===== src/rtl/dmem_arbiter.sv =====
// Two-port arbiter in front of a single-port data memory: round-robin between
// the pipeline port (A) and the loader/debug port (B), with bounded B bursts.
module dmem_arbiter #(
  parameter int MAX_BURST = 4
) (
  input  logic        clk,
  input  logic        reset,
  input  logic        a_req,
  input  logic        a_we,
  input  logic [31:0] a_addr,
  input  logic [31:0] a_wdata,
  output logic        a_gnt,
  output logic        a_rvalid,
  output logic [31:0] a_rdata,
  input  logic        b_req,
  input  logic        b_we,
  input  logic        b_lock,
  input  logic [31:0] b_addr,
  input  logic [31:0] b_wdata,
  output logic        b_gnt,
  output logic        b_rvalid,
  output logic [31:0] b_rdata,
  output logic        mem_write_enable,
  output logic        mem_read_enable,
  output logic [31:0] mem_address,
  output logic [31:0] mem_write_data,
  input  logic [31:0] mem_read_data
);

  localparam int CW = ($clog2(MAX_BURST + 1) > 3) ? $clog2(MAX_BURST + 1) : 3;

  typedef enum logic [1:0] {ARB = 2'b00, BURST_B = 2'b01} state_t;
  typedef enum logic {OWN_A = 1'b0, OWN_B = 1'b1} owner_t;

  state_t          state, state_nxt;
  owner_t          last_owner, rd_owner;
  logic [CW-1:0]   burst_cnt, burst_cnt_nxt;
  logic            rd_pending;
  logic            gnt_a, gnt_b;

  always_comb begin
    gnt_a         = 1'b0;
    gnt_b         = 1'b0;
    state_nxt     = state;
    burst_cnt_nxt = burst_cnt;
    if (!reset) begin
      if (state == BURST_B && b_req && b_lock) begin
        // The burst cap only matters when A is actually waiting.
        if (a_req && burst_cnt >= CW'(MAX_BURST)) begin
          gnt_a         = 1'b1;
          state_nxt     = ARB;
          burst_cnt_nxt = '0;
        end else begin
          gnt_b = 1'b1;
          if (burst_cnt < CW'(MAX_BURST))
            burst_cnt_nxt = burst_cnt + 1'b1;
        end
      end else begin
        state_nxt     = ARB;
        burst_cnt_nxt = '0;
        if (a_req && b_req) begin
          gnt_a = (last_owner == OWN_B);
          gnt_b = (last_owner == OWN_A);
        end else begin
          gnt_a = a_req;
          gnt_b = b_req;
        end
        if (gnt_b && b_lock) begin
          state_nxt     = BURST_B;
          burst_cnt_nxt = CW'(1);
        end
      end
    end
  end

  assign a_gnt            = gnt_a;
  assign b_gnt            = gnt_b;
  assign mem_write_enable = (gnt_a & a_we) | (gnt_b & b_we);
  assign mem_read_enable  = (gnt_a & ~a_we) | (gnt_b & ~b_we);
  assign mem_address      = gnt_a ? a_addr  : (gnt_b ? b_addr  : '0);
  assign mem_write_data   = gnt_a ? a_wdata : (gnt_b ? b_wdata : '0);

  always_ff @(posedge clk) begin
    if (reset) begin
      state      <= ARB;
      last_owner <= OWN_B;
      burst_cnt  <= '0;
      rd_pending <= 1'b0;
      rd_owner   <= OWN_A;
    end else begin
      state      <= state_nxt;
      burst_cnt  <= burst_cnt_nxt;
      rd_pending <= mem_read_enable;
      if (gnt_a || gnt_b)
        last_owner <= gnt_a ? OWN_A : OWN_B;
      if (mem_read_enable)
        rd_owner <= gnt_a ? OWN_A : OWN_B;
    end
  end

  assign a_rvalid = ~reset & rd_pending & (rd_owner == OWN_A);
  assign b_rvalid = ~reset & rd_pending & (rd_owner == OWN_B);
  assign a_rdata  = mem_read_data;
  assign b_rdata  = mem_read_data;

endmodule


===== config.mk =====
export PLATFORM = ihp-sg13g2
export DESIGN_NAME = dmem_arbiter
export DESIGN_NICKNAME = d
export VERILOG_FILES = /design/src/rtl/dmem_arbiter.sv
export SDC_FILE = /design/constraint.sdc
export NUM_CORES = 1
export LEC_CHECK = 0
export BUFFER_PORTS_ARGS = -buffer_cell sg13g2_buf_2
export CORE_ASPECT_RATIO = 0.75
export CORE_MARGIN = 20
export CORE_UTILIZATION = 33
export CTS_CLUSTER_DIAMETER = 60
export DETAILED_ROUTE_END_ITERATION = 10
export HOLD_SLACK_MARGIN = 0.02
export PLACE_DENSITY = 0.79
export SYNTH_ARGS = -nofsm -noshare
export SYNTH_HDL_FRONTEND = slang
export SYNTH_SLANG_ARGS = --single-unit

===== constraint.sdc =====
create_clock -name clk -period 0.97 [get_ports clk]
set_input_delay 0.1455 -clock clk [delete_from_list [all_inputs] [get_ports clk]]
set_output_delay 0.1455 -clock clk [all_outputs]
set_load 0.01 [all_outputs]

==> results of run 1 <==
cells in the mapped netlist (all sizes together) (2+ instances only):
cell | number | area [um2]
and3 | 2 | 25.4
nand4 | 68 | 740
nand3 | 67 | 608
o21ai | 5 | 45.4
nand2b | 3 | 27.2
nor2 | 3 | 21.8
nor3 | 3 | 27.2
nand2 | 2 | 14.5
a21oi | 68 | 617
nor2b | 4 | 36.3
buf | 112 | 1200
dfrbpq | 7 | 343
inv | 4 | 21.8
kinds of logic (layout without fill, tap and decap cells):
family / Yosys count / in the layout / synth area share [%]
xor gates and xnor gates: 1 / 1 / 0.380
DFF: 7 / 7 / 8.97
other: 1 / 7 / 0.190
muxes: 1 / 1 / 0.522
AOI/OAI and AO/OA: 75 / 75 / 17.9
buffers and inverters: 116 / 318 / 31.9
and+or+nand+nor: 155 / 155 / 40.1
worst max path at each step:
stage / start / endpoint / slack, ns / depth (start not counted)
6_report: state[0]$_SDFFE_PP0P_ / mem_address[20] / -0.33 / 8
2_1_floorplan: state[0]$_SDFFE_PP0P_ / mem_read_enable / -0.0002 / 7
4_1_cts: state[0]$_SDFFE_PP0P_ / mem_address[20] / -0.33 / 8
3_5_place_dp: b_lock / mem_write_data[30] / -0.32 / 9
3_3_place_gp: b_lock / mem_read_enable / -0.17 / 7
5_1_grt: state[0]$_SDFFE_PP0P_ / mem_address[7] / -0.38 / 7
worst max-delay path, stage by stage (launching register included):
cell and delay [ns]:
dfrbpq_2 0.19, and2_2 0.11, nand2b_2 0.11, buf_8 0.09, buf_16 0.07, buf_16 0.07, nand4_1 0.14, a21oi_1 0.11
buf_2 0.10
routing by layer:
layer   up-vias  part of all wire, %  global-route usage, %
Metal1     1666                    -                      -
Metal2     1526                   53                   22.4
Metal3       73                   45                   14.5
Metal4        2                  2.0                  0.375
Metal5        -                0.031                      0
through the flow:
stage | std cells | worst slack (ns) | TNS, ns | instance area, um2 | utilization, %
floorplan | 362 | -0.000239 | -0.000239 | 3860 | -
global placement | 544 | -0.169 | -9.13 | 5630 | 52.3
detailed placement | 545 | -0.321 | -12.01 | 5630 | 52.3
CTS | 557 | -0.332 | -20.26 | 5950 | 55.3
global route | 564 | -0.376 | -23.18 | 6290 | 58.4
finish | 564 | -0.333 | -19.11 | 6290 | 58.4
repair_timing:
item | 4_1_cts | 5_1_grt
pin swaps | 77 | 81
endpoints found under the setup margin | 70 | 70
resized for setup | 20 | 27
hold endpoints to repair | 0 | 0
setup buffers | 10 | 7
sequential cells by signal, indices dropped and copies added, names as in the netlist:
signal and flops:
burst_cnt 3, last_owner 1, rd_owner 1, rd_pending 1, state 1
power groups by stage:
stage	combinational (W)	clock (W)	sequential, W
floorplan	0.000514	0	0.000409
global placement	0.000845	0	0.000410
detailed placement	0.000867	0	0.000411
CTS	0.000920	0.000198	0.000406
global route	0.00106	0.000212	0.000408
finish	0.000993	0.000193	0.000407
area by class of cell:
cell class	count	area, um2	area share [%]
Inverter	4	21.8	0.346
Clock buffer	3	43.5	0.693
Sequential cell	7	345	5.48
Tie cell	7	50.8	0.808
Multi-Input combinational cell	232	2280	36.3
Timing Repair Buffer	310	3540	56.3
Clock inverter	1	5.44	0.0866
==> out/summary.txt, run 1 <==
Synth Flop Type - dfrbpq_1
worst hold path depth - 3
Clock Power Share - 12.1%
H-Tree Depth - 1
initial antenna violation count - 0
Int Pwr - 0.00107 W
Layout area overhead - 64.5%
setup ws final - -0.333 ns
hold_ws - 0.220 ns
max_cap viols - 0
die span in x - 164 um
crit path capture type - primary output
flops & latches, synth - 7
WP data arrival - 1.16 ns
outcome - complete, but fails checks
worst min-delay path category - input pin to flop
Worst Path Required - 0.82 ns
starting density of the core - 35.5%
commonest non-fill, non-tap cell in the layout - buf_2
Mapped Cells - 356
most frequent cells in the layout - 216 x buf_2, 68 x nand4_1, 67 x nand3_1
final critical-path share of the clock period - 134%
IO Port Bufs - 204
Die Ht - 133 um
fillcell total - 649
Avg Inst Size Synth - 10.7 um2
Slew @ Worst Pin - 0.182 ns
GRT overflow - 0
WL per Instance - 28.9 um
r2r endpoint - rd_pending$_SDFF_PP0_
skew final - 0.00394 ns
CTS Hold Bufs - 0
deepest clock path buffer count - 2
VDD IR-drop max - 0.00744 V
crit path kind - flop to primary output
reg2reg setup slack - -0.27 ns
Slew HR - 92.8%
CTS root buf - buf_4
Netlist cell types - 25
sequential share of the synthesized area - 8.97%
nets - 732
pwr/cell area - 253 nW/um2
worst reg2reg startpoint - state[0]$_SDFFE_PP0P_
final hold violations - 0
Pre-antenna DRT Iters - 4
Sequential Power Share - 25.6%
GRT Total Usage - 9.07%
max-fanout violation count - 0
Slew Viols, Final - 0
RSZ-0062 raised after global routing - true
DP HPWL - 13.7 mm
total CTS buffers - 3
Reg clk slew, reported paths - 0.04 ns
sw frac - 32.6%
vias per cell - 5.79
setup violators final - 69
Tmin final - 1.30 ns
first-pass GRT wire length - 22.7 mm
fmax - 0.768 GHz
vias in the first global route - 3210
Metal3 wire len - 7.26 mm
Sink Count - 7
failing checks - setup timing
CTS tree - built
overall power - 0.00159 W
routability cong. - 0.590
ratio of cells with drive above 1 in the final layout - 47.9%
P_sw - 0.000519 W
routed vias - 3267
warnings from Yosys - 1
WHS Endpoint - rd_pending$_SDFF_PP0_
leak pwr - 330 nW
Metal4 Routed Length - 326 um
Total Die Area - 21900 um2
Synth Cell Area - 3820 um2
FP Rows - 23
Critical Path Fanout Max - 8
drt total wl - 16.3 mm
largest net degree at the start of global routing - 9
Core Area - 10800 um2
Worst Hold Launch - a_we
ANT cells - 0
Boundary Pins - 301
Logic pwr share - 62.3%
CP Launch Type - flop
reg2reg path depth - 10
Clock Latency Late Sink - 0.17 ns
# Taps - 0
DRT iter0 DRCs - 210
Antenna Nets Post-Route - 0
Metal2 Routed Length - 8.69 mm
DRC errors left - 0
Note: power is estimated with default switching activity, not from simulation.
==> run 2: changes to the inputs <==
==> constraint.sdc (replaced) <==
create_clock -name clk -period 0.97 [get_ports clk]
set_input_delay 0.1455 -clock clk [delete_from_list [all_inputs] [get_ports clk]]
set_output_delay 0.1455 -clock clk [all_outputs]
set_load 0.02 [all_outputs]
==> run 2 against run 1 <==
- the run still ends with setup timing unresolved
- power is 16% higher
- count of clock-buffer cells in the layout stayed put
- clock power about the same
- fmax shrank 0.21%
- critical path depth fell by 1
- critical path type unchanged
- critical endpoint is now mem_address[11]
- largest cell class unchanged
==> out/summary.txt, run 2 (synthesis results as in run 1) <==
vias per cell - 5.95
pwr/cell area - 262 nW/um2
number of cells on the critical path - 7
# Taps - 0
initial antenna violation count - 0
H-Tree Depth - 1
deepest clock path buffer count - 2
nets - 736
Sink Count - 7
commonest non-fill, non-tap cell in the layout - buf_2
Critical path buffers and inverters - 3
Slew Viols, Final - 0
max-fanout violation count - 0
final core occ - 65.7%
P_sw - 0.000658 W
first-pass GRT wire length - 24.1 mm
leak pwr - 311 nW
critical path's largest stage delay - 0.17 ns
DRC errors left - 0
crit path cell chain - and2_2 -> nand3b_1 -> buf_2 -> buf_8 -> nand4_1 -> a21oi_2 -> buf_8
VDD IR-drop max - 0.0106 V
Pre-antenna DRT Iters - 4
WP data arrival - 1.16 ns
Clock Latency Late Sink - 0.17 ns
number of flip-flops in the largest register - 3
CTS Hold Bufs - 0
drt total wl - 17.2 mm
register area - 343 um2
ratio of cells with drive above 1 in the final layout - 58.1%
largest net degree at the start of global routing - 9
Tmin final - 1.31 ns
crit path capture type - primary output
worst min-delay path category - input pin to flop
failing checks - setup timing
Critical Path Fanout Max - 8
reg2reg path depth - 7
Slew HR - 93.0%
Total Die Area - 21900 um2
worst hold path depth - 2
GRT Total Usage - 9.65%
most frequent cells in the layout - 182 x buf_2, 71 x buf_8, 68 x nand4_1
CP Launch Type - flop
FP Rows - 23
footprint of the multi-input gates - 2590 um2
outcome - complete, but fails checks
Antenna Nets Post-Route - 0
overall power - 0.00185 W
DP HPWL - 14.3 mm
RSZ-0062 raised after global routing - true
CTS root buf - buf_4
setup_tns - -19.09 ns
fmax - 0.766 GHz
GRT overflow - 0
ANT cells - 0
dpl ws - -0.235 ns
Layout area overhead - 85.2%
Reg clk slew, reported paths - 0.04 ns
Top cell by count, worst path - buf_8
Int Pwr - 0.00120 W
starting density of the core - 35.5%
Boundary Pins - 301
skew final - 0.00622 ns
die span in x - 164 um
Top reg by flops - burst_cnt
crit path kind - flop to primary output
Worst Path Required - 0.82 ns
placed cells - 551
Core Area - 10800 um2
setup ws final - -0.336 ns
routability cong. - 0.617
Logic pwr share - 67.5%
WL per Instance - 30.3 um
final critical-path share of the clock period - 135%
IO Port Bufs - 204
sw frac - 35.5%
CTS tree - built
critical path's slowest cell - dfrbpq_1
post-route non-filler standard cell count - 568
fillcell total - 557
total CTS buffers - 3
vias in the first global route - 3394
Slew @ Worst Pin - 0.177 ns
Die Ht - 133 um
setup violators final - 69
final hold violations - 0
routed vias - 3379
Clock Power Share - 10.6%
CP delay by family, top - buffers and inverters
Sequential Power Share - 21.9%
DRT iter0 DRCs - 206
max_cap viols - 0
-- run 2: cell count changes in the layout (fill, tap and decap cells not counted), sizes merged --
cell and change:
buf +4
-- run 2: worst reg2reg max path, stage by stage (launching register included) --
cell and delay (ns):
dfrbpq_1 0.18, and2_2 0.11, nand2b_2 0.12, buf_8 0.11, nand3_1 0.14, buf_2 0.12
buf_1 0.07, o21ai_1 0.07
-- run 2: what timing repair did --
action	4_1_cts	5_1_grt
setup buffers	8	8
pin swaps	68	56
gates cloned	0	0
resized for setup	55	38
endpoints found under the setup margin	70	70
-- run 2: path summary, 6_finish.rpt --
path                                                 from                   endpoint  slack (ns)
worst max register to register      state[0]$_SDFFE_PP0P_      rd_pending$_SDFF_PP0_       -0.06
worst min-delay path                                reset      rd_owner$_SDFFE_PP0P_        0.17
worst max-delay path                state[0]$_SDFFE_PP0P_            mem_address[11]       -0.34
worst min register to register  burst_cnt[1]$_SDFFE_PP0P_  burst_cnt[1]$_SDFFE_PP0P_        0.33
-- run 2: through the flow --
| step | cell area [um2] | hold slack [ns] |
|---|---|---|
| 2_1_floorplan | 4190 | 0.283 |
| 3_3_place_gp | 5870 | 0.291 |
| 3_5_place_dp | 5870 | 0.291 |
| 4_1_cts | 6640 | 0.170 |
| 5_1_grt | 7080 | 0.167 |
| 6_report | 7080 | 0.167 |
-- run 2: cell type report --
type                            instances  area share, %
Timing Repair Buffer                  314           56.8
Multi-Input combinational cell        232           36.7
Sequential cell                         7           4.84
Tie cell                                7          0.718
Clock buffer                            3          0.615
Inverter                                4          0.308
Clock inverter                          1         0.0769
-- run 2: layer usage --
layer / GRT usage [%] / vias to the layer above / wire length [um]
Metal1: - / 1671 / -
Metal2: 23.6 / 1595 / 9090
Metal3: 15.7 / 113 / 7610
Metal4: 0.208 / 0 / 492
Metal5: 0 / - / 0
-- run 2: power groups by stage --
stage	Sequential, W	Combinational, W	Clock [W]
floorplan	0.000409	0.000688	0
detailed placement	0.000410	0.000977	0
global placement	0.000410	0.000948	0
CTS	0.000406	0.00114	0.000197
global route	0.000407	0.00132	0.000213
finish	0.000406	0.00125	0.000196
==> run 3: changes to the inputs <==
--- a/config.mk
+++ b/config.mk
@@ -5,12 +5,12 @@
 export SDC_FILE = /design/constraint.sdc
 export NUM_CORES = 1
 export LEC_CHECK = 0
-export BUFFER_PORTS_ARGS = -buffer_cell sg13g2_buf_2
 export CORE_ASPECT_RATIO = 0.75
 export CORE_MARGIN = 20
-export CORE_UTILIZATION = 33
+export CORE_UTILIZATION = 61
 export CTS_CLUSTER_DIAMETER = 60
 export DETAILED_ROUTE_END_ITERATION = 10
+export DONT_BUFFER_PORTS = 1
 export HOLD_SLACK_MARGIN = 0.02
 export PLACE_DENSITY = 0.79
 export SYNTH_ARGS = -nofsm -noshare
==> run 3 against run 2 <==
- the run still ends with setup timing unresolved
- cell count decreased by 43%
- core utilization up 13 points
- power fell by 28%
- via count shrank 20%
- routed wire length fell by 16%
- critical path depth is the same
- die area fell by 35%
- highest routed layer is now Metal5
==> out/summary.txt, run 3 (synthesis results as in run 1) <==
outcome - complete, but fails checks
failing checks - setup timing
starting density of the core - 65.2%
skew final - 0.00345 ns
hold_ws - 0.0361 ns
worst hold path depth - 1
FP Rows - 17
Slew @ Worst Pin - 0.353 ns
IO Port Bufs - 0
worst reg2reg startpoint - state[0]$_SDFFE_PP0P_
dpl ws - -0.299 ns
GRT overflow - 0
H-Tree Depth - 1
pwr/cell area - 290 nW/um2
Slew HR - 85.9%
Die Ht - 109 um
Reg clk slew, reported paths - 0.04 ns
DRT iter0 DRCs - 189
Sink Count - 7
setup_tns - -19.55 ns
Critical path buffers and inverters - 3
nets - 491
crit path kind - flop to primary output
commonest non-fill, non-tap cell in the layout - nand4_1
crit path capture type - primary output
WP data arrival - 1.18 ns
setup violators final - 74
largest net degree at the start of global routing - 75
CTS tree - built
vias per cell - 8.36
max-fanout violation count - 0
Layout area overhead - 21.0%
fillcell total - 211
fmax - 0.752 GHz
number of flip-flops in the largest register - 3
Boundary Pins - 301
Core Area - 5860 um2
register area - 343 um2
GRT Total Usage - 11.6%
ratio of cells with drive above 1 in the final layout - 39.6%
Pre-antenna DRT Iters - 4
critical path's largest stage delay - 0.19 ns
final hold violations - 0
Clock Latency Late Sink - 0.17 ns
CP delay by family, top - simple AND/OR/NAND/NOR gates
footprint of the multi-input gates - 2590 um2
critical path's slowest cell - dfrbpq_1
r2r endpoint - rd_pending$_SDFF_PP0_
initial antenna violation count - 0
max_cap viols - 0
WHS Endpoint - rd_owner$_SDFFE_PP0P_
Critical Path Fanout Max - 5
setup ws final - -0.359 ns
leak pwr - 132 nW
deepest clock path buffer count - 2
CP Launch Type - flop
worst min-delay path category - input pin to flop
routability cong. - 0.631
# Taps - 0
Final Instance Area - 4620 um2
crit path cell chain - and2_2 -> nand2b_2 -> buf_8 -> buf_16 -> nand3_1 -> o21ai_1 -> buf_2
most frequent cells in the layout - 68 x nand4_1, 67 x nand3_1, 60 x a21oi_2
WL per Instance - 44.5 um
Antenna Nets Post-Route - 0
reg2reg setup slack - -0.11 ns
DRC errors left - 0
routed vias - 2701
first-pass GRT wire length - 18.8 mm
die span in x - 131 um
Worst Hold Launch - reset
Worst Path Required - 0.82 ns
post-route non-filler standard cell count - 323
total CTS buffers - 3
placed cells - 305
dpl cell area - 3700 um2
Total Die Area - 14300 um2
ANT cells - 0
DP HPWL - 10.3 mm
drt total wl - 14.4 mm
VDD IR-drop max - 0.00605 V
Tmin final - 1.33 ns
Slew Viols, Final - 0
CTS root buf - buf_4
reg2reg path depth - 7
Top reg by flops - burst_cnt
RSZ-0062 raised after global routing - true
final critical-path share of the clock period - 137%
vias in the first global route - 2394
-- run 3: cell types whose count changed in the layout (fill, tap and decap cells not counted), sizes merged --
cell / delta
buf: -245
-- run 3: per-layer routing --
metal,wire [um],global-route usage (%),vias up,part of all wire [%]
Metal5,16,0,-,0.11
Metal4,1060,0.843,4,7.3
Metal3,6230,17.7,227,43
Metal2,7090,29.5,1287,49
Metal1,-,-,1183,-
-- run 3: layout make-up --
| class | instances | area share, % |
|---|---|---|
| inverters | 4 | 0.471 |
| multi-input cells | 232 | 56.1 |
| flip-flops and latches | 7 | 7.42 |
| repair buffers | 69 | 33.9 |
| tie cells | 7 | 1.10 |
| clock buffers | 3 | 0.942 |
| clock inverters | 1 | 0.118 |
-- run 3: where the power goes --
part	internal [W]	switching, W
clock	0.000116	0.0000754
combinational	0.000366	0.000378
sequential	0.000401	0.00000576
-- run 3: worst max-delay path by stage --
stage	startpoint	end	cells past startpoint
after floorplan	state[0]$_SDFFE_PP0P_	mem_read_enable	7
after global placement	state[0]$_SDFFE_PP0P_	mem_address[10]	6
after detailed placement	state[0]$_SDFFE_PP0P_	mem_address[6]	7
after CTS	state[0]$_SDFFE_PP0P_	mem_write_data[0]	7
after global routing	state[0]$_SDFFE_PP0P_	mem_read_enable	7
final	state[0]$_SDFFE_PP0P_	mem_read_enable	7
-- run 3: through the flow --
| step | power [W] | util, % |
|---|---|---|
| after floorplan | 0.00110 | - |
| after global placement | 0.000943 | 63.0 |
| after detailed placement | 0.000959 | 63.2 |
| after CTS | 0.00126 | 72.8 |
| after global routing | 0.00140 | 78.9 |
| final | 0.00134 | 78.9 |
-- run 3: repair_timing --
action                                  CTS  global route
endpoints found under the setup margin   70            72
hold buffers                              0             0
setup buffers                            13             5
gates cloned                              0             0
gates resized for setup                  40            31
pin swaps                               130            62
